The PDK used here is IHP SG13G2 with a modified .lib file: the timing, capacitance and power values were changed, while the .lef, .gds and wire RC files are unchanged. All results below are for the modified .lib, and differ from what the original PDK gives.

### config.mk
export PLATFORM = ihp-sg13g2
export DESIGN_NAME = mrsc_decoder
export DESIGN_NICKNAME = d
export VERILOG_FILES = /design/src/rtl/mrsc_decoder.sv
export SDC_FILE = /design/constraint.sdc
export NUM_CORES = 1
export LEC_CHECK = 0
export BUFFER_PORTS_ARGS = -buffer_cell sg13g2_buf_4
export CORE_ASPECT_RATIO = 1.4
export CORE_UTILIZATION = 45
export CTS_BUF_LIST = sg13g2_buf_16
export CTS_CLUSTER_DIAMETER = 120
export DETAILED_ROUTE_END_ITERATION = 16
export LIB_FILES = /design/modified/sg13g2_stdcell_typ_1p20V_25C.lib
export PLACE_DENSITY = 0.81
export SETUP_SLACK_MARGIN = 0.2
export SYNTH_ARGS = -nofsm -noshare
export SYNTH_HDL_FRONTEND = slang
export SYNTH_SLANG_ARGS = --single-unit
### constraint.sdc
create_clock -name clk -period 1.5 [get_ports clk]
set_input_delay 0.075 -clock clk [delete_from_list [all_inputs] [get_ports clk]]
set_output_delay 0.075 -clock clk [all_outputs]
set_load 0.01 [all_outputs]
### src/rtl/mrsc_decoder.sv
// Two-stage MRSC decoder: S1 registers the codeword and syndromes, and S2 registers the corrected data and flags.
// Single-region errors are corrected, uncorrectable patterns are flagged, and saturating counters track both outcomes.
module mrsc_decoder (
  input  logic        clk,
  input  logic        rst,
  input  logic        in_valid,
  output logic        in_ready,
  input  logic [31:0] in_word,
  output logic        out_valid,
  input  logic        out_ready,
  output logic [15:0] out_data,
  output logic        out_err,
  output logic        out_corr,
  output logic        out_uncorr,
  input  logic        clr_counts,
  output logic [15:0] corr_count,
  output logic [15:0] uncorr_count
);

  typedef enum logic [2:0] {
    PAIR_CLEAN,
    PAIR_NOFIX,
    PAIR_FIX_A,
    PAIR_FIX_B,
    PAIR_BAD
  } pair_e;

  // Regions are {upper-left, upper-right, lower-left, lower-right} taken from data = {r0, r1, r2, r3}.
  function automatic logic [3:0] di1(input logic [15:0] d);
    return {d[15], d[14], d[11], d[10]};
  endfunction
  function automatic logic [3:0] di2(input logic [15:0] d);
    return {d[13], d[12], d[9], d[8]};
  endfunction
  function automatic logic [3:0] di3(input logic [15:0] d);
    return {d[7], d[6], d[3], d[2]};
  endfunction
  function automatic logic [3:0] di4(input logic [15:0] d);
    return {d[5], d[4], d[1], d[0]};
  endfunction

  function automatic logic [1:0] rp(input logic [3:0] s);
    return {s[3] ^ s[2], s[1] ^ s[0]};
  endfunction

  function automatic logic [15:0] join_regions(input logic [3:0] a, input logic [3:0] b,
                                               input logic [3:0] c, input logic [3:0] e);
    return {a[3:2], b[3:2], a[1:0], b[1:0], c[3:2], e[3:2], c[1:0], e[1:0]};
  endfunction

  function automatic pair_e classify(input logic [3:0] sx, input logic [1:0] spa,
                                     input logic [1:0] spb);
    pair_e r;
    r = PAIR_BAD;
    if (sx == 4'd0) begin
      if (spa == 2'd0 && spb == 2'd0)            r = PAIR_CLEAN;
      else if ((spa == 2'd0) != (spb == 2'd0))   r = PAIR_NOFIX;
    end else begin
      if (spa == 2'd0 && spb == 2'd0)            r = PAIR_NOFIX;
      else if (spb == 2'd0 && spa == rp(sx))     r = PAIR_FIX_A;
      else if (spa == 2'd0 && spb == rp(sx))     r = PAIR_FIX_B;
    end
    return r;
  endfunction

  // Stage-1 syndromes computed straight from the incoming word.
  logic [15:0] in_data;
  logic [3:0]  sx13_c, sx24_c;
  logic [7:0]  sp_c;
  logic        en;

  assign in_data = in_word[31:16];
  assign sx13_c  = in_word[15:12] ^ di1(in_data) ^ di3(in_data);
  assign sx24_c  = in_word[11:8]  ^ di2(in_data) ^ di4(in_data);
  assign sp_c    = {in_word[7:6] ^ rp(di1(in_data)), in_word[5:4] ^ rp(di2(in_data)),
                    in_word[3:2] ^ rp(di3(in_data)), in_word[1:0] ^ rp(di4(in_data))};

  assign en       = !out_valid || out_ready;
  assign in_ready = en;

  logic        s1_valid;
  logic [15:0] s1_data;
  logic [3:0]  s1_sx13, s1_sx24;
  logic [7:0]  s1_sp;

  // NOTE: sequential state uses non-blocking assignments so every register samples pre-edge values.
  always_ff @(posedge clk or posedge rst) begin
    if (rst) begin
      s1_valid <= 1'b0;
      s1_data  <= '0;
      s1_sx13  <= '0;
      s1_sx24  <= '0;
      s1_sp    <= '0;
    end else if (en) begin
      s1_valid <= in_valid;
      s1_data  <= in_data;
      s1_sx13  <= sx13_c;
      s1_sx24  <= sx24_c;
      s1_sp    <= sp_c;
    end
  end

  pair_e       pair13, pair24;
  logic [3:0]  r1, r2, r3, r4;
  logic [15:0] fix_data;
  logic        err_c, corr_c, uncorr_c;

  // NOTE: every always_comb output gets a default first so no path can infer a latch.
  always_comb begin
    pair13   = classify(s1_sx13, s1_sp[7:6], s1_sp[3:2]);
    pair24   = classify(s1_sx24, s1_sp[5:4], s1_sp[1:0]);
    r1       = di1(s1_data);
    r2       = di2(s1_data);
    r3       = di3(s1_data);
    r4       = di4(s1_data);
    if (pair13 == PAIR_FIX_A) r1 = r1 ^ s1_sx13;
    if (pair13 == PAIR_FIX_B) r3 = r3 ^ s1_sx13;
    if (pair24 == PAIR_FIX_A) r2 = r2 ^ s1_sx24;
    if (pair24 == PAIR_FIX_B) r4 = r4 ^ s1_sx24;
    uncorr_c = (pair13 == PAIR_BAD) || (pair24 == PAIR_BAD);
    corr_c   = !uncorr_c && ((pair13 != PAIR_CLEAN) || (pair24 != PAIR_CLEAN));
    err_c    = (s1_sx13 != 4'd0) || (s1_sx24 != 4'd0) || (s1_sp != 8'd0);
    // An uncorrectable word passes through raw, without a partial fix on the other pair.
    fix_data = uncorr_c ? s1_data : join_regions(r1, r2, r3, r4);
  end

  always_ff @(posedge clk or posedge rst) begin
    if (rst) begin
      out_valid  <= 1'b0;
      out_data   <= '0;
      out_err    <= 1'b0;
      out_corr   <= 1'b0;
      out_uncorr <= 1'b0;
    end else if (en) begin
      out_valid  <= s1_valid;
      out_data   <= fix_data;
      out_err    <= err_c;
      out_corr   <= corr_c;
      out_uncorr <= uncorr_c;
    end
  end

  logic out_fire;
  assign out_fire = out_valid && out_ready;

  always_ff @(posedge clk or posedge rst) begin
    if (rst) begin
      corr_count   <= '0;
      uncorr_count <= '0;
    end else if (clr_counts) begin
      corr_count   <= '0;
      uncorr_count <= '0;
    end else if (out_fire) begin
      if (out_corr && corr_count != 16'hFFFF)     corr_count   <= corr_count + 16'd1;
      if (out_uncorr && uncorr_count != 16'hFFFF) uncorr_count <= uncorr_count + 16'd1;
    end
  end

endmodule

### ihp-sg13g2_excerpts/config.mk
# Excerpt of ihp-sg13g2/config.mk
# The design's config.mk overrides what is set with ?=.
export DONT_USE_CELLS += \
sg13g2_lgcp_1 \
sg13g2_sighold \
sg13g2_slgcp_1 \
sg13g2_dfrbp_2
export CORE_MARGIN ?= 17.5
export PLACE_DENSITY ?= 0.65
export MIN_ROUTING_LAYER    ?= Metal2
export MAX_ROUTING_LAYER    ?= Metal5
### ihp-sg13g2_excerpts/tech.lef
# Excerpt of ihp-sg13g2/lef/sg13g2_tech.lef
LAYER Metal2
  TYPE ROUTING ;
  DIRECTION VERTICAL ;
  PITCH 0.48 ;
  WIDTH 0.20 ;
END Metal2
LAYER Metal3
  TYPE ROUTING ;
  DIRECTION HORIZONTAL ;
  PITCH 0.42 ;
  WIDTH 0.20 ;
END Metal3
LAYER Metal4
  TYPE ROUTING ;
  DIRECTION VERTICAL ;
  PITCH 0.48 ;
  WIDTH 0.20 ;
END Metal4
LAYER Metal5
  TYPE ROUTING ;
  DIRECTION HORIZONTAL ;
  PITCH 0.42 ;
  WIDTH 0.20 ;
END Metal5
# Excerpt of ihp-sg13g2/lef/sg13g2_stdcell.lef
SITE CoreSite
  CLASS CORE ;
  SIZE 0.48 BY 3.78 ;
END CoreSite
### ihp-sg13g2_excerpts/setRC.tcl
# Excerpt of ihp-sg13g2/setRC.tcl
# kohm/um and pF/um, for estimates until the routed wires are extracted.
set_layer_rc -layer Metal2 -resistance 2.53519E-03 -capacitance 1.69121E-04
set_layer_rc -layer Metal3 -resistance 1.54329E-03 -capacitance 1.82832E-04
set_layer_rc -layer Metal4 -resistance 6.31424E-04 -capacitance 1.66454E-04
set_layer_rc -layer Metal5 -resistance 6.84051E-04 -capacitance 8.57431E-05
set_wire_rc -signal -resistance 2.07259E-03 -capacitance 1.73072E-04
set_wire_rc -clock -resistance 2.48603E-03 -capacitance 1.44812E-04
### ihp-sg13g2_excerpts/modified/cells.lib
/* modified .lib (not the original values) */
/* Excerpt of the modified library that the flow read. Cells: for some kinds of gate, the type with
   the most total area after synthesis of the first run. Some cells of the worst setup path after
   synthesis of the first run are included. Delay tables are given for some arcs of that path, cut
   to the rows and columns near its slews and loads. Where several tables fit an arc's edges, the
   slowest sets its delay; tables that set no delay on this path are left out. Further tables are
   examples, with their first few index points only. Everything else is left out. */
/* /design/modified/sg13g2_stdcell_typ_1p20V_25C.lib (modified) */
library (sg13g2_stdcell_typ_1p20V_25C) {
  delay_model : table_lookup;
  capacitive_load_unit (1,pf);
  leakage_power_unit : "1pW";
  time_unit : "1ns";
  voltage_unit : "1V";
  input_threshold_pct_fall : 50;
  input_threshold_pct_rise : 50;
  nom_voltage : 1.2;
  output_threshold_pct_fall : 50;
  output_threshold_pct_rise : 50;
  slew_lower_threshold_pct_fall : 20;
  slew_lower_threshold_pct_rise : 20;
  slew_upper_threshold_pct_fall : 80;
  slew_upper_threshold_pct_rise : 80;
  power_lut_template (POWER_7x7ds1) {
    variable_1 : input_transition_time;
    variable_2 : total_output_net_capacitance;
  }
  lu_table_template (TIMING_DELAY_7x7ds1) {
    variable_1 : input_net_transition;
    variable_2 : total_output_net_capacitance;
  }
  power_lut_template (passive_POWER_7x1ds1) {
    variable_1 : input_transition_time;
  }
  cell (sg13g2_a21oi_1) {
    area : 9.072;
    cell_leakage_power : 170.571;
    pin (Y) {
      direction : "output";
      function : "!((A1*A2)+B1)";
      max_capacitance : 0.3;
    }
    pin (A1) {
      direction : "input";
      capacitance : 0.00325503;
    }
    pin (A2) {
      direction : "input";
      capacitance : 0.00329345;
    }
    pin (B1) {
      direction : "input";
      capacitance : 0.00310855;
    }
  }
  cell (sg13g2_a221oi_1) {
    area : 14.5152;
    pin (Y) {
      direction : "output";
      function : "!((A1*A2)+(B1*B2)+C1)";
      max_capacitance : 0.3;
      timing () {
        related_pin : "B1";
        timing_sense : negative_unate;
        timing_type : combinational;
        when : "(A1 * !A2 * B2 * !C1)";
        cell_rise (TIMING_DELAY_7x7ds1) {
          index_1 ("0.0186, 0.0966");
          index_2 ("0.001, 0.0234");
          values ( \
            "0.107842, 0.334742", \
            "0.137979, 0.368323" \
          );
        }
      }
    }
    pin (A1) {
      direction : "input";
      capacitance : 0.00320387;
    }
    pin (A2) {
      direction : "input";
      capacitance : 0.00324267;
    }
    pin (B1) {
      direction : "input";
      capacitance : 0.00315849;
    }
    pin (B2) {
      direction : "input";
      capacitance : 0.00326224;
    }
    pin (C1) {
      direction : "input";
      capacitance : 0.00308437;
    }
  }
  cell (sg13g2_and3_1) {
    area : 12.7008;
    cell_leakage_power : 297.724;
    pin (X) {
      direction : "output";
      function : "(A*B*C)";
      max_capacitance : 0.3;
      timing () {
        related_pin : "A";
        timing_sense : positive_unate;
        timing_type : combinational;
        cell_rise (TIMING_DELAY_7x7ds1) {
          index_1 ("0.0186, 0.0966");
          index_2 ("0.001, 0.0234, 0.039");
          values ( \
            "0.0755163, 0.139027, 0.175956", \
            "0.102228, 0.166167, 0.203338" \
          );
        }
      }
    }
    pin (A) {
      direction : "input";
      capacitance : 0.00215536;
    }
    pin (B) {
      direction : "input";
      capacitance : 0.00213725;
    }
    pin (C) {
      direction : "input";
      capacitance : 0.00214411;
    }
  }
  cell (sg13g2_buf_1) {
    area : 7.2576;
    cell_leakage_power : 218.428;
    pin (X) {
      direction : "output";
      function : "A";
      max_capacitance : 0.3;
    }
    pin (A) {
      direction : "input";
      capacitance : 0.00196915;
    }
  }
  cell (sg13g2_buf_16) {
    area : 45.36;
    pin (X) {
      direction : "output";
      function : "A";
      max_capacitance : 4.8;
      timing () {
        related_pin : "A";
        timing_sense : positive_unate;
        timing_type : combinational;
        cell_rise (TIMING_DELAY_7x7ds1) {
          index_1 ("0.0186, 0.0966");
          index_2 ("0.001, 0.3744, 0.624");
          values ( \
            "0.0520517, 0.120846, 0.161823", \
            "0.0870573, 0.156962, 0.197852" \
          );
        }
      }
    }
    pin (A) {
      direction : "input";
      capacitance : 0.0148334;
    }
  }
  cell (sg13g2_dfrbpq_1) {
    area : 48.9888;
    cell_leakage_power : 852.562;
    pin (Q) {
      direction : "output";
      function : "IQ";
      max_capacitance : 0.3;
      timing () {
        related_pin : "CLK";
        timing_sense : non_unate;
        timing_type : rising_edge;
        cell_rise (TIMING_DELAY_7x7ds1) {
          index_1 ("0.0186, 0.0966, 0.174");
          index_2 ("0.001, 0.0234, 0.039");
          values ( \
            "0.162564, 0.230418, 0.275467", \
            "0.201638, 0.27009, 0.315259", \
            "0.228334, 0.29666, 0.341818" \
          );
        }
      }
    }
    pin (CLK) {
      direction : "input";
      capacitance : 0.00207726;
      internal_power () {
        rise_power (passive_POWER_7x1ds1) {
          index_1 ("0.0186, 0.0966, 0.174");
          values ( \
            "0.00916884, 0.00884821, 0.00887013" \
          );
        }
      }
    }
    pin (D) {
      direction : "input";
      capacitance : 0.00106471;
    }
    pin (RESET_B) {
      direction : "input";
      capacitance : 0.00381499;
    }
    ff (IQ,IQN) {
      clear : "RESET_B'";
      clocked_on : "CLK";
      next_state : "D";
    }
  }
  cell (sg13g2_inv_1) {
    area : 5.4432;
    cell_leakage_power : 102.695;
    pin (Y) {
      direction : "output";
      function : "!(A)";
      max_capacitance : 0.3;
      timing () {
        related_pin : "A";
        timing_sense : negative_unate;
        timing_type : combinational;
        cell_rise (TIMING_DELAY_7x7ds1) {
          index_1 ("0.0186, 0.0966, 0.174");
          index_2 ("0.001, 0.0234, 0.039");
          values ( \
            "0.0166574, 0.0687665, 0.103791", \
            "0.0322651, 0.103177, 0.139597", \
            "0.040062, 0.130434, 0.171102" \
          );
        }
      }
    }
    pin (A) {
      direction : "input";
      capacitance : 0.0028101;
    }
  }
  cell (sg13g2_mux2_1) {
    area : 18.144;
    cell_leakage_power : 460.654;
    pin (X) {
      direction : "output";
      function : "(!S*A0)+(S*A1)";
      max_capacitance : 0.3;
      timing () {
        related_pin : "A0";
        timing_sense : positive_unate;
        timing_type : combinational;
        cell_rise (TIMING_DELAY_7x7ds1) {
          index_1 ("0.0186, 0.0966, 0.174");
          index_2 ("0.001, 0.0234, 0.039");
          values ( \
            "0.10809, 0.204709, 0.265441", \
            "0.156678, 0.253753, 0.314617", \
            "0.189742, 0.288039, 0.349098" \
          );
        }
      }
    }
    pin (A0) {
      direction : "input";
      capacitance : 0.00244688;
    }
    pin (A1) {
      direction : "input";
      capacitance : 0.00253846;
    }
    pin (S) {
      direction : "input";
      capacitance : 0.00444427;
    }
  }
  cell (sg13g2_nand2_1) {
    area : 7.2576;
    cell_leakage_power : 93.4324;
    pin (Y) {
      direction : "output";
      function : "!(A*B)";
      max_capacitance : 0.3;
    }
    pin (A) {
      direction : "input";
      capacitance : 0.0026262;
    }
    pin (B) {
      direction : "input";
      capacitance : 0.00271009;
    }
  }
  cell (sg13g2_nand3_1) {
    area : 9.072;
    pin (Y) {
      direction : "output";
      function : "!(A*B*C)";
      max_capacitance : 0.3;
      timing () {
        related_pin : "B";
        timing_sense : negative_unate;
        timing_type : combinational;
        cell_rise (TIMING_DELAY_7x7ds1) {
          index_1 ("0.0186, 0.0966, 0.174, 0.3294");
          index_2 ("0.001, 0.0234");
          values ( \
            "0.0410567, 0.129402", \
            "0.0792953, 0.189628", \
            "0.100261, 0.238253", \
            "0.127746, 0.314593" \
          );
        }
      }
    }
    pin (A) {
      direction : "input";
      capacitance : 0.00262059;
    }
    pin (B) {
      direction : "input";
      capacitance : 0.00273864;
    }
    pin (C) {
      direction : "input";
      capacitance : 0.00271104;
    }
  }
  cell (sg13g2_nor2_1) {
    area : 7.2576;
    cell_leakage_power : 92.8743;
    pin (Y) {
      direction : "output";
      function : "!(A+B)";
      max_capacitance : 0.3;
      timing () {
        related_pin : "A";
        timing_sense : negative_unate;
        timing_type : combinational;
        cell_rise (TIMING_DELAY_7x7ds1) {
          index_1 ("0.0186, 0.0966, 0.174");
          index_2 ("0.001, 0.0234, 0.039");
          values ( \
            "0.0385921, 0.159084, 0.24168", \
            "0.0603618, 0.187717, 0.270591", \
            "0.0721906, 0.2127, 0.296632" \
          );
        }
      }
      internal_power () {
        related_pin : "B";
        rise_power (POWER_7x7ds1) {
          index_1 ("0.0186, 0.0966, 0.174");
          index_2 ("0.001, 0.0234, 0.039");
          values ( \
            "0.00130969, 0.00155465, 0.00155612", \
            "0.00126078, 0.00140614, 0.00142697", \
            "0.00135113, 0.00139317, 0.00140434" \
          );
        }
      }
    }
    pin (A) {
      direction : "input";
      capacitance : 0.0026758;
    }
    pin (B) {
      direction : "input";
      capacitance : 0.00256877;
    }
  }
  cell (sg13g2_o21ai_1) {
    area : 9.072;
    cell_leakage_power : 122.841;
    pin (Y) {
      direction : "output";
      function : "!((A1+A2)*B1)";
      max_capacitance : 0.3;
      timing () {
        related_pin : "A1";
        timing_sense : negative_unate;
        timing_type : combinational;
        cell_fall (TIMING_DELAY_7x7ds1) {
          index_1 ("0.0186, 0.0966, 0.174");
          index_2 ("0.001, 0.0234, 0.039");
          values ( \
            "0.0639529, 0.19511, 0.284412", \
            "0.101033, 0.243646, 0.333594", \
            "0.124043, 0.284691, 0.378193" \
          );
        }
      }
    }
    pin (A1) {
      direction : "input";
      capacitance : 0.0028321;
    }
    pin (A2) {
      direction : "input";
      capacitance : 0.0028061;
    }
    pin (B1) {
      direction : "input";
      capacitance : 0.00269609;
    }
  }
  cell (sg13g2_or2_2) {
    area : 10.8864;
    cell_leakage_power : 351.369;
    pin (X) {
      direction : "output";
      function : "(A+B)";
      max_capacitance : 0.6;
    }
    pin (A) {
      direction : "input";
      capacitance : 0.00252977;
    }
    pin (B) {
      direction : "input";
      capacitance : 0.00235214;
    }
  }
  cell (sg13g2_or3_2) {
    area : 14.5152;
    pin (X) {
      direction : "output";
      function : "(A+B+C)";
      max_capacitance : 0.6;
      timing () {
        related_pin : "B";
        timing_sense : positive_unate;
        timing_type : combinational;
        cell_rise (TIMING_DELAY_7x7ds1) {
          index_1 ("0.0186, 0.0966, 0.174");
          index_2 ("0.001, 0.0468");
          values ( \
            "0.0694825, 0.139912", \
            "0.110698, 0.18199", \
            "0.139425, 0.212951" \
          );
        }
      }
    }
    pin (A) {
      direction : "input";
      capacitance : 0.00266326;
    }
    pin (B) {
      direction : "input";
      capacitance : 0.00259719;
    }
    pin (C) {
      direction : "input";
      capacitance : 0.00246861;
    }
  }
  cell (sg13g2_xnor2_1) {
    area : 14.5152;
    cell_leakage_power : 297.994;
    pin (Y) {
      direction : "output";
      function : "!(A^B)";
      max_capacitance : 0.3;
      timing () {
        related_pin : "A";
        timing_sense : non_unate;
        timing_type : combinational;
        cell_rise (TIMING_DELAY_7x7ds1) {
          index_1 ("0.0186, 0.0966");
          index_2 ("0.001, 0.0234");
          values ( \
            "0.069627, 0.238611", \
            "0.10488, 0.279786" \
          );
        }
      }
      internal_power () {
        related_pin : "B";
        rise_power (POWER_7x7ds1) {
          index_1 ("0.0186, 0.0966");
          index_2 ("0.001, 0.0234, 0.039");
          values ( \
            "0.00628418, 0.00625806, 0.00611549", \
            "0.0060178, 0.00614234, 0.00611208" \
          );
        }
      }
    }
    pin (A) {
      direction : "input";
      capacitance : 0.00618397;
    }
    pin (B) {
      direction : "input";
      capacitance : 0.00559714;
    }
  }
}
Results with the modified .lib:
**Word-level counts from Yosys, hierarchy flattened**

Cells that the tools add are included.

- Output and inout bits: 53
- Input port bits: 37
- Register bits: 85
- Logic and storage cells: 108

- Bitwise logic cells: 24
- Add/subtract/negate cells: 2
- Multiplexer cells: 23
- Reduce and logical (&&, ||, !) cells: 33
- Equality and inequality tests: 14

Operator list:

| kind | number |
|---|---|
| 16-bit two-way mux | 7 |
| 3-bit two-way mux | 12 |
| 16-bit by 1-bit adder with 16-bit output (second input constant) | 2 |
| 16-bit != test (second input constant) | 2 |
| 4-bit bitwise XOR | 8 |
| 4-bit two-way mux | 4 |
| 3-bit by 2-bit == test with 1-bit output (second input constant) | 4 |
| 1-bit bitwise XOR | 12 |
| 1-bit logical AND | 10 |
| 2-bit == test | 4 |
| 2-bit logical NOT | 4 |
| 4-bit logical NOT | 2 |
| 4-bit nonzero test | 2 |
| 8-bit nonzero test | 1 |
| 2-bit bitwise XOR | 4 |
| 3-bit == test (second input constant) | 2 |
| 2-bit nonzero test | 3 |
| 3-bit nonzero test | 2 |
| 1-bit logical OR | 5 |
| 2-bit AND reduction | 2 |
| 1-bit logical NOT | 2 |
| 1-bit != test | 2 |

**Depth between registers and ports, before layout**

Gate-level depths: netlist of the first run.

- Depth in word-level cells: 11
- Mapped depth: 9
- Mapped depth without buffers: 7

**Least setup slack after synthesis of the first run**

OpenSTA, ideal clock, no wires.

- Kind: reg-to-reg
- From: register s1_sx13[2]
- To: register out_data[14]
- Arrival: 1336 ps
- Cell stages (with the launch flop): 10
- Slack: 32 ps
- Path buffers: 2
- Library setup time: 131 ps
- Data required time: 1369 ps
- Path through: dfrbpq_1 > buf_16 > xnor2_1 > xnor2_1 > or3_2 > o21ai_1 > a221oi_1 > buf_4 > nand4_1 > nand3_1

- Word-level cells in the longest chain between the ends: 10
- Elaborated cells on any way between the ends: 16
- Classes of those cells: eq/ne (4); mux (6); bitwise (2); reduce/logical (4)

RTL lines:

| item | RTL line | source |
|---|---|---|
| start, declared | 83 | `logic [3:0] s1_sx13, s1_sx24;` |
| start signal, assigned | 91 | `s1_sx13 <= '0;` |
| start signal, assigned | 97 | `s1_sx13 <= sx13_c;` |
| 1-bit bitwise XOR | 43 | `return {s[3] ^ s[2], s[1] ^ s[0]};` |
| 2-bit == test | 61 | `else if (spa == 2'd0 && spb == rp(sx)) r = PAIR_FIX_B;` |
| 1-bit logical AND | 61 |  |
| 3-bit two-way mux | 61 |  |
| 3-bit two-way mux | 60 | `else if (spb == 2'd0 && spa == rp(sx)) r = PAIR_FIX_A;` |
| 3-bit two-way mux | 59 | `if (spa == 2'd0 && spb == 2'd0) r = PAIR_NOFIX;` |
| 3-bit two-way mux | 55 | `if (sx == 4'd0) begin` |
| 3-bit by 2-bit == test with 1-bit output / 3-bit == test (equally long branches) | 116, 120 |  |
| 4-bit two-way mux / 1-bit logical OR (equally long branches) | 116, 120 |  |
| 16-bit two-way mux (*) | 124 | `fix_data = uncorr_c ? s1_data : join_regions(r1, r2, r3, r4);` |
| end signal, assigned | 136 | `out_data <= fix_data;` |
| end, declared | 11 | `output logic [15:0] out_data,` |

Every way passes the cells marked *; elsewhere a longest branch is shown, timed or not.
A chain may end at the register's enable or synchronous reset.

**Worst setup path after layout of the first run**

- From: register s1_sx24[0]
- To: register out_data[1]

- Word-level cells in the longest chain between the ends: 10
- Elaborated cells on any way between the ends: 15
- Classes of those cells: eq/ne (4); mux (6); bitwise (1); reduce/logical (4)

RTL lines:

| item | RTL line | source |
|---|---|---|
| start, declared | 83 |  |
| start signal, assigned | 92 | `s1_sx24 <= '0;` |
| start signal, assigned | 98 | `s1_sx24 <= sx24_c;` |
| 1-bit bitwise XOR | 43 |  |
| 2-bit == test | 61 |  |
| 1-bit logical AND | 61 |  |
| 3-bit two-way mux | 61 |  |
| 3-bit two-way mux | 60 |  |
| 3-bit two-way mux | 59 |  |
| 3-bit two-way mux (*) | 55 |  |
| 3-bit by 2-bit == test with 1-bit output / 3-bit == test (equally long branches) | 119, 120 |  |
| 4-bit two-way mux / 1-bit logical OR (equally long branches) | 119, 120 |  |
| 16-bit two-way mux (*) | 124 |  |

Marks and branches as above.

**The excerpt's cells in the synthesized netlist of the first run**

Cells by type:

| cell type | number | area of all instances (µm²) |
|---|---|---|
| dfrbpq_1 | 85 | 4164.0 |
| xnor2_1 | 47 | 682.2 |
| nor2_1 | 49 | 355.6 |
| o21ai_1 | 33 | 299.4 |
| nand2_1 | 41 | 297.6 |
| nand3_1 | 28 | 254.0 |
| mux2_1 | 13 | 235.9 |
| buf_1 | 17 | 123.4 |
| a21oi_1 | 13 | 117.9 |
| inv_1 | 18 | 98.0 |
| buf_16 | 2 | 90.7 |
| and3_1 | 5 | 63.5 |
| a221oi_1 | 3 | 43.5 |
| or2_2 | 2 | 21.8 |
| or3_2 | 1 | 14.5 |
| types not in the excerpt (21) | 102 | 1335.4 |
| all cells | 459 | 8197.4 |

**Worst setup path after synthesis of the first run, arc by arc**

OpenSTA, ideal clock, no wires.

- Kind: reg-to-reg
- Clock arrival at the launching flip-flop: 0.0000 ns

Arc by arc:

| cell type | arc | edge in and out | input slew (ns) | fanout | load capacitance (pF) | cell delay (ns) |
|---|---|---|---|---|---|---|
| dfrbpq_1 | CLK->Q | rise->rise | 0.0000 | 1 | 0.0151 | 0.1958 |
| buf_16 | A->X | rise->rise | 0.0740 | 6 | 0.0222 | 0.0809 |
| xnor2_1 | A->Y | rise->rise | 0.0206 | 2 | 0.0112 | 0.1479 |
| xnor2_1 | B->Y | rise->rise | 0.1558 | 2 | 0.0053 | 0.1662 |
| or3_2 | B->X | rise->rise | 0.1216 | 3 | 0.0088 | 0.1322 |
| o21ai_1 | A1->Y | rise->fall | 0.0350 | 2 | 0.0064 | 0.1040 |
| a221oi_1 | B1->Y | fall->rise | 0.0807 | 1 | 0.0034 | 0.1560 |
| buf_4 | A->X | rise->rise | 0.1296 | 8 | 0.0196 | 0.1309 |
| nand4_1 | D->Y | rise->fall | 0.0385 | 1 | 0.0026 | 0.1427 |
| nand3_1 | B->Y | fall->rise | 0.0977 | 1 | 0.0011 | 0.0799 |

- Arrival: 1.3364 ns
- Data required time: 1.3685 ns
- Slack: 0.0321 ns

Results with the modified .lib:
==> results.yml, run 1 <==
floorplanning:
  num_tap_cells: 0
  io_pins: 90
  dieArea_um2: 29020
  start_util_pct: 46.50
  coreArea_um2: 17630
  fp.dieH_um: 194.7
  rows: 41
  fp.dieW_um: 149.1
global_routing:
  track_usage_pct: 7.581
  overflow: 0
  grt_max_degree: 17
  grt_pass1_vias: 3718
  grt_pass1_wl_um: 24890
  antenna_found_initial: 0
clocking:
  clock-sinks: 85
  clk_latency_ps: 190
  cts_tree: "done"
  cts_inserted_buffers: 17
  hold_buffers: 0
  cts-htree-levels: 4
  clockBufferDepth: 2
  clockRootBuffer: "buf_16"
  clk_pin_slew_ps: 20
detailed_routing:
  metal2Wirelength_um: 9553
  routed_wirelength_um: 16050
  first_iter_violations: 252
  wl_per_cell_um: 24.62
  dr_wl_metal3_um: 6110
  route.metal4.wl_um: 390
  drc_errors: 0
  routed_via_density: 5.750
  first_pass_iters: 4
  vias: 3749
  ant_nets: 0
synth:
  ys_seq_area_share_pct: 50.80
  synth_cell_types: 36
  synthCells: 459
  yosysTopAreaCell: "dfrbpq_1"
  syn_area_um2: 8197
  yosysWarningCount: 1
  synth_seq_cells: 85
  synth_top_area_share_pct: 50.80
  synth_nets: 496
  synth.avg_cell_area_um2: 17.86
  ys_top_cells_by_area: "dfrbpq_1, xnor2_1, xor2_1"
timing:
  grt_setup_unrepaired: "true"
  period_minus_slack_ps: 1602
  drv_fanout: 1
  finalSetupViolations: 11
  slew_headroom_pct: 90.88
  finalCritPeriodShare_pct: 106.8
  maxSlewViolCount: 0
  setup_slack_ps: -101.5
  fmax_ghz: 0.6244
  tns_ps: -504.0
  skew_ps: 3.816
  worstMarginPinSlew_ps: 228.7
  finalHoldViolations: 0
placement:
  dpl_worst_slack_ps: -69.11
  dp_hpwl_um: 12450
  port_buffers: 89
  placed_area_um2: 9727
  gp_congestion: 0.5494
  dp.cells: 591
hold_path:
  hp-start: "clr_counts"
  hold_depth: 2
  hold_path_end: "uncorr_count[13]"
  min_path_type: "in2reg"
power:
  leakage_uw: 0.8886
  power_density_nw_per_um2: 557.8
  vdd_ir_drop_max_mv: 9.017
layout:
  diodes: 0
  nFillCells: 867
  drive_above_1_share_pct: 26.07
  area_growth_pct: 33.33
  layout.cells.non_filler: 652
  fin_nets: 680
  stdcell_area_um2: 10930
  layout_commonest_cell: "buf_4"
  final_cell_mix: "buf_4, buf_1, dfrbpq_1"
critical_path:
  crit_fanout: 4
  arrival_ps: 1640
  reg2reg_to: "out_data[1]"
  reg2reg_from: "s1_sx24[0]"
  cp-startpoint: "s1_sx24[0]"
  crit_type: "reg2reg"
  rr_worst_depth: 9
  critical_path_required_ps: 1540
  worst-r2r-setup-slack_ps: -100
  critPathCaptureType: "register"
  critPathLaunchType: "register"
flow_run:
  max_cap_viol_count: 0
outcome:
  status: "finished, violations left"
  violations: "fanout limit, setup timing"
critical path, cell delays in order (launching register included):
cell and delay [ps]:
dfrbpq_2 190, xnor2_1 110, buf_2 90, xnor2_1 130, nand2b_1 150, nor4_2 220
buf_1 110, nand3_1 130, xor2_1 160, o21ai_1 150
cell usage after synthesis:
library cell	count
nand2b_1	2
inv_1	18
inv_2	1
nor3_1	9
nor4_2	4
or2_2	2
nand2_2	1
or4_1	1
nand2_1	41
and3_2	1
and4_1	2
and3_1	5
a21oi_2	1
nand3_1	28
buf_1	17
nand4_1	8
o21ai_1	33
a22oi_1	1
buf_8	2
nand3b_1	5
nor4_1	7
a221oi_1	3
buf_4	5
mux2_1	13
and2_1	6
nor3_2	1
nor2b_1	3
a21o_1	2
or3_1	1
or3_2	1
buf_16	2
dfrbpq_1	85
nor2_1	49
xnor2_1	47
xor2_1	39
a21oi_1	13
registers in the layout (all words and copies together) (netlist names):
register / count
s1_valid: 1
out_valid: 1
uncorr_count: 16
out_uncorr: 1
s1_sp: 8
s1_sx13: 4
out_data: 16
s1_sx24: 4
out_err: 1
out_corr: 1
corr_count: 16
s1_data: 16
what timing repair did:
action                                  4_1_cts  5_1_grt
endpoints found under the setup margin       36       48
gates resized for setup                       7       32
pin swaps                                    24       40
setup buffers                                14       19
through the flow:
step / util (%) / total power (uW) / hold WS [ps]
final: 61.99 / 6097 / 30.65
after global routing: 61.99 / 6346 / 5.447
after CTS: 60.67 / 6068 / 7.766
after detailed placement: 55.17 / 3981 / 219.2
after global placement: 55.17 / 3930 / 219.9
after floorplan: - / 3579 / 193.7
logic make-up after synthesis:
family | count (synthesis) | synth area share (%)
compound gates | 53 | 6.241
xor+xnor | 86 | 15.23
buf+inv | 45 | 5.356
flops | 85 | 50.80
mux | 13 | 2.877
simple gates | 177 | 19.50
power breakdown:
group,internal [uW],switching (uW)
Combinational,480,628
Clock,1390,638
Sequential,2830,130
cell type report:
| class | count | area, um2 | area share, % |
|---|---|---|---|
| clock buffer | 17 | 771.1 | 7.055 |
| clock inverter | 11 | 59.88 | 0.5478 |
| timing repair buffer | 191 | 2063 | 18.87 |
| inverter | 19 | 105.2 | 0.9628 |
| sequential | 85 | 4189 | 38.33 |
| multi-input combinational | 329 | 3741 | 34.23 |
metal layers:
metal / share of wire, % / track usage [%] / vias up
Metal1: - / - / 1987
Metal5: 0 / 0 / -
Metal3: 38 / 10.37 / 85
Metal4: 2.4 / 0.1366 / 0
Metal2: 60 / 20.80 / 1677
worst max path at each step:
stage / to / slack (ps) / cells past startpoint
global placement: out_data[13] / 20 / 8
detailed placement: out_data[11] / -70 / 8
finish: out_data[1] / -100 / 9
CTS: out_data[0] / -70 / 8
global route: out_data[0] / -220 / 8
floorplan: out_data[14] / 30 / 9
Note: power is estimated with default switching activity, not from simulation.
==> run 2, diff against run 1 <==
--- a/config.mk
+++ b/config.mk
@@ -7,12 +7,13 @@
 export LEC_CHECK = 0
 export BUFFER_PORTS_ARGS = -buffer_cell sg13g2_buf_4
 export CORE_ASPECT_RATIO = 1.4
-export CORE_UTILIZATION = 45
+export CORE_UTILIZATION = 51
 export CTS_BUF_LIST = sg13g2_buf_16
 export CTS_CLUSTER_DIAMETER = 120
 export DETAILED_ROUTE_END_ITERATION = 16
 export LIB_FILES = /design/modified/sg13g2_stdcell_typ_1p20V_25C.lib
-export PLACE_DENSITY = 0.81
+export PLACE_DENSITY = 0.83
+export RECOVER_POWER = 100
 export SETUP_SLACK_MARGIN = 0.2
 export SYNTH_ARGS = -nofsm -noshare
 export SYNTH_HDL_FRONTEND = slang
Results with the modified .lib:
==> results.yml, run 2 (synthesized netlist as in run 1, its figures left out) <==
critical_path:
  reg2reg_from: "s1_sx13[0]"
  reg2reg_to: "out_data[5]"
  crit_fanout: 8
  critPathLaunchType: "register"
  rr_worst_depth: 8
  crit_slowest_cell: "xnor2_1"
  worst-r2r-setup-slack_ps: -110
  crit_type: "reg2reg"
  crit_chain: "xnor2_1 -> xnor2_1 -> or3_2 -> nand3_1 -> buf_2 -> nand3_1 -> xor2_1 -> o21ai_1"
  critPathCaptureType: "register"
  critical_path.max_stage_delay_ps: 200
  arrival_ps: 1650
  critical_path_required_ps: 1540
detailed_routing:
  routed_via_density: 5.717
  routed_wirelength_um: 16650
  ant_nets: 0
  vias: 3916
  wl_per_cell_um: 24.31
  dr_wl_metal3_um: 6133
  first_pass_iters: 4
  metal2Wirelength_um: 10110
  first_iter_violations: 249
  route.metal4.wl_um: 402
  drc_errors: 0
power:
  power_density_nw_per_um2: 552.5
  leakage_uw: 0.6817
  vdd_ir_drop_max_mv: 12.82
placement:
  port_buffers: 89
  dp.cells: 585
  dpl_worst_slack_ps: -79.10
  gp_congestion: 0.5127
  dp_hpwl_um: 12050
  placed_area_um2: 9687
global_routing:
  grt_pass1_vias: 3716
  track_usage_pct: 8.369
  grt_max_degree: 17
  antenna_found_initial: 0
  overflow: 0
  grt_pass1_wl_um: 24530
timing:
  finalHoldViolations: 0
  finalSetupViolations: 12
  fmax_ghz: 0.6201
  grt_setup_unrepaired: "true"
  setup_slack_ps: -112.7
  finalCritPeriodShare_pct: 107.5
  drv_fanout: 1
  slew_headroom_pct: 91.44
  period_minus_slack_ps: 1613
  worstMarginPinSlew_ps: 214.6
  skew_ps: 6.299
  maxSlewViolCount: 0
layout:
  final_util_pct: 69.58
  diodes: 0
  nFillCells: 696
  final_cell_mix: "buf_1, dfrbpq_1, buf_4"
  fin_nets: 713
  drive_above_1_share_pct: 18.25
  layout_commonest_cell: "buf_1"
  area_growth_pct: 33.33
  stdcell_area_um2: 10930
  layout.cells.non_filler: 685
flow_run:
  max_cap_viol_count: 0
hold_path:
  hp-start: "in_word[26]"
  hold_depth: 3
  hold_path_end: "s1_data[10]"
  min_path_type: "in2reg"
clocking:
  clockBufferDepth: 2
  clock-sinks: 85
  clockRootBuffer: "buf_16"
  cts_tree: "done"
  clk_latency_ps: 190
  cts-htree-levels: 4
  clk_pin_slew_ps: 20
  cts_inserted_buffers: 17
outcome:
  status: "finished, violations left"
  violations: "fanout limit, setup timing"
floorplanning:
  fp.dieW_um: 142.2
  dieArea_um2: 26300
  start_util_pct: 52.18
  io_pins: 90
  num_tap_cells: 0
  fp.dieH_um: 185.0
  coreArea_um2: 15710
  rows: 39
-- run 2: cell count changes in the layout (fill, tap and decap cells not counted), moves of 4 or more --
| cell | delta |
|---|---|
| buf_1 | +59 |
| buf_4 | -41 |
| dlygate4sd2_1 | +9 |
| dfrbpq_1 | +6 |
| dfrbpq_2 | -6 |
| buf_2 | +4 |
-- run 2: how the worst max path moves through the flow --
stage | start | end | slack (ps) | cells past startpoint
CTS | s1_sx13[2] | out_data[8] | -70 | 8
global placement | s1_sx13[3] | out_data[9] | 7 | 8
global route | s1_sx13[3] | out_data[5] | -250 | 9
finish | s1_sx13[0] | out_data[5] | -110 | 8
floorplan | s1_sx13[3] | out_data[14] | 30 | 9
detailed placement | s1_sx13[3] | out_data[10] | -80 | 8
-- run 2: cell type report --
type,count,area [um2],area share (%)
Sequential cell,85,4179,38.23
Clock buffer,17,771.1,7.055
Inverter,19,105.2,0.9628
Multi-Input combinational cell,329,3712,33.96
Timing Repair Buffer,224,2103,19.24
Clock inverter,11,59.88,0.5478
-- run 2: per-stage QoR --
stage,hold WS [ps],setup TNS (ps),total power [uW]
final,87.03,-839.3,6039
after floorplan,193.7,0,3579
after CTS,12.78,-378.7,6030
after global placement,221.5,0,3916
after global routing,72.44,-3226,6287
after detailed placement,222.5,-455.8,3967
-- run 2: repair_timing --
action / CTS / global route
hold endpoints to repair: 0 / 1
setup buffers: 20 / 51
setup endpoints to repair: 37 / 50
hold buffers: 0 / 1
pin swaps: 33 / 49
gates resized for setup: 9 / 48
-- run 2: per-layer routing --
metal	GRT usage [%]	share of wire, %	vias to the layer above
Metal3	10.91	37	94
Metal4	0	2.4	0
Metal5	0	0	-
Metal2	24.02	61	1766
Metal1	-	-	2056
-- run 2: power breakdown --
part	switching (uW)	internal, uW
logic	634	441
clock network	624	1390
registers	121	2830
-- run 2: critical path: cells and delay by family, from the launching register on --
kind,cells,cell delay [ps]
XOR/XNOR,3,560
AND/OR/NAND/NOR,3,440
flip-flops,1,190
AO/OA/AOI/OAI,1,140
buffers and inverters,1,130
==> run 3, diff against run 2 <==
--- a/config.mk
+++ b/config.mk
@@ -13,7 +13,6 @@
 export DETAILED_ROUTE_END_ITERATION = 16
 export LIB_FILES = /design/modified/sg13g2_stdcell_typ_1p20V_25C.lib
 export PLACE_DENSITY = 0.83
-export RECOVER_POWER = 100
 export SETUP_SLACK_MARGIN = 0.2
 export SYNTH_ARGS = -nofsm -noshare
 export SYNTH_HDL_FRONTEND = slang
Results with the modified .lib:
==> results.yml, run 3 (synthesized netlist as in run 1, its figures left out) <==
detailed_routing:
  first_pass_iters: 4
  drc_errors: 0
  vias: 3881
  ant_nets: 0
  routed_wirelength_um: 16590
  routed_via_density: 5.666
  first_iter_violations: 249
  wl_per_cell_um: 24.21
critical_path:
  crit_chain: "xnor2_1 -> buf_2 -> xnor2_1 -> or3_2 -> nand3_1 -> buf_2 -> nand3_1 -> xor2_1 -> o21ai_1"
  critical_path_required_ps: 1540
  arrival_ps: 1650
  crit_family: "XOR/XNOR gates"
  crit_slowest_cell: "or3_2"
  reg2reg_from: "s1_sx13[3]"
  crit_type: "reg2reg"
  cp-startpoint: "s1_sx13[3]"
  critical_path.max_stage_delay_ps: 220
  critPathCaptureType: "register"
  worst-path-buf-inv: 2
  critPathLaunchType: "register"
  crit_fanout: 8
global_routing:
  grt_max_degree: 17
  antenna_found_initial: 0
  grt_pass1_vias: 3716
  track_usage_pct: 8.369
  grt_pass1_wl_um: 24530
  overflow: 0
power:
  intPower_uw: 4727
  switching_share_pct: 22.63
  p_sw_uw: 1383
  comb_power_share_pct: 18.6
  clkPwrFrac_pct: 32.9
  seq_power_share_pct: 48.5
  vdd_ir_drop_max_mv: 9.403
  p_total_uw: 6111
  power_density_nw_per_um2: 543.0
  leakage_uw: 0.6704
layout:
  multi_input_area_um2: 3770
  layout.cells.non_filler: 685
  area_growth_pct: 37.29
  nFillCells: 661
  final_cell_mix: "buf_1, buf_4, dfrbpq_1"
  layout_commonest_cell: "buf_1"
  diodes: 0
  regArea_um2: 4204
  drive_above_1_share_pct: 28.18
  fin_nets: 713
hold_path:
  hp-start: "in_word[26]"
  min_path_type: "in2reg"
clocking:
  cts_inserted_buffers: 17
  clockRootBuffer: "buf_16"
  clock-sinks: 85
  cts-htree-levels: 4
  clockBufferDepth: 2
  clk_pin_slew_ps: 20
  clk_latency_ps: 190
  cts_tree: "done"
placement:
  dp.cells: 585
  dpl_worst_slack_ps: -79.10
  port_buffers: 89
  gp_congestion: 0.5127
  dp_hpwl_um: 12050
timing:
  fmax_ghz: 0.6209
  slew_headroom_pct: 91.54
  finalCritPeriodShare_pct: 107.4
  skew_ps: 4.565
  finalSetupViolations: 12
  tns_ps: -799.2
  setup_slack_ps: -110.6
  period_minus_slack_ps: 1611
  drv_fanout: 1
  maxSlewViolCount: 0
  finalHoldViolations: 0
  whs_ps: 87.47
  grt_setup_unrepaired: "true"
  worstMarginPinSlew_ps: 212.2
flow_run:
  max_cap_viol_count: 0
floorplanning:
  fp.dieH_um: 185.0
  start_util_pct: 52.18
  io_pins: 90
  rows: 39
  num_tap_cells: 0
  coreArea_um2: 15710
  dieArea_um2: 26300
  fp.dieW_um: 142.2
outcome:
  status: "finished, violations left"
  violations: "fanout limit, setup timing"
==> run 3: changes by cell type in the layout (fill, tap and decap cells not counted), moves of 4 or more <==
cell           change
buf_4             +39
buf_1             -35
dfrbpq_1          -14
dfrbpq_2          +14
dlygate4sd2_1      -9
buf_2              +4
==> run 3: per-stage QoR <==
stage	cell area, um2	util, %
finish	11250	71.64
global route	11250	71.64
CTS	10700	68.09
detailed placement	9687	61.67
global placement	9687	61.67
floorplan	8266	-
==> run 3: power by group through the flow <==
stage / Combinational [uW] / Clock, uW / Sequential [uW]
floorplan: 600 / 0 / 2980
global placement: 951 / 0 / 2960
detailed placement: 994 / 0 / 2970
CTS: 1040 / 2030 / 2960
global route: 1260 / 2110 / 2990
finish: 1140 / 2010 / 2960
==> run 3: final timing paths <==
check                           cells past startpoint     endpoint  slack (ps)
worst min-delay path                                3  s1_data[10]          90
worst max register to register                      9  out_data[5]        -110
worst min register to register                      2      out_err         310
min in group asynchronous                           2   s1_data[6]         190
worst max-delay path                                9  out_data[5]        -110
max in group asynchronous                           4   s1_sx24[0]         870
==> run 3: routing by layer <==
| layer | GRT usage, % | wire length [um] | vias up | part of all wire (%) |
|---|---|---|---|---|
| Metal1 | - | - | 2055 | - |
| Metal2 | 24.02 | 10060 | 1730 | 61 |
| Metal3 | 10.91 | 6055 | 96 | 37 |
| Metal4 | 0 | 470 | 0 | 2.8 |
| Metal5 | 0 | 0 | - | 0 |
==> run 3: worst register-to-register path, stage by stage (launching register included) <==
cell	delay, ps
dfrbpq_2	190
xnor2_1	110
buf_2	90
xnor2_1	170
or3_2	220
nand3_1	70
buf_2	120
nand3_1	160
xor2_1	190
o21ai_1	140
==> run 3: what timing repair did <==
action,in CTS,in global routing
pin swaps,33,49
endpoints found under the hold margin,0,1
setup endpoints to repair,37,50
gates resized for setup,9,48
setup buffers,20,51
hold buffers,0,1
==> run 3: final cells by class <==
cell class	instances	share of cell area (%)
sequential	85	37.35
multi-input combinational	329	33.50
timing repair buffer	224	20.83
clock buffer	17	6.852
inverter	19	0.9350
clock inverter	11	0.5320
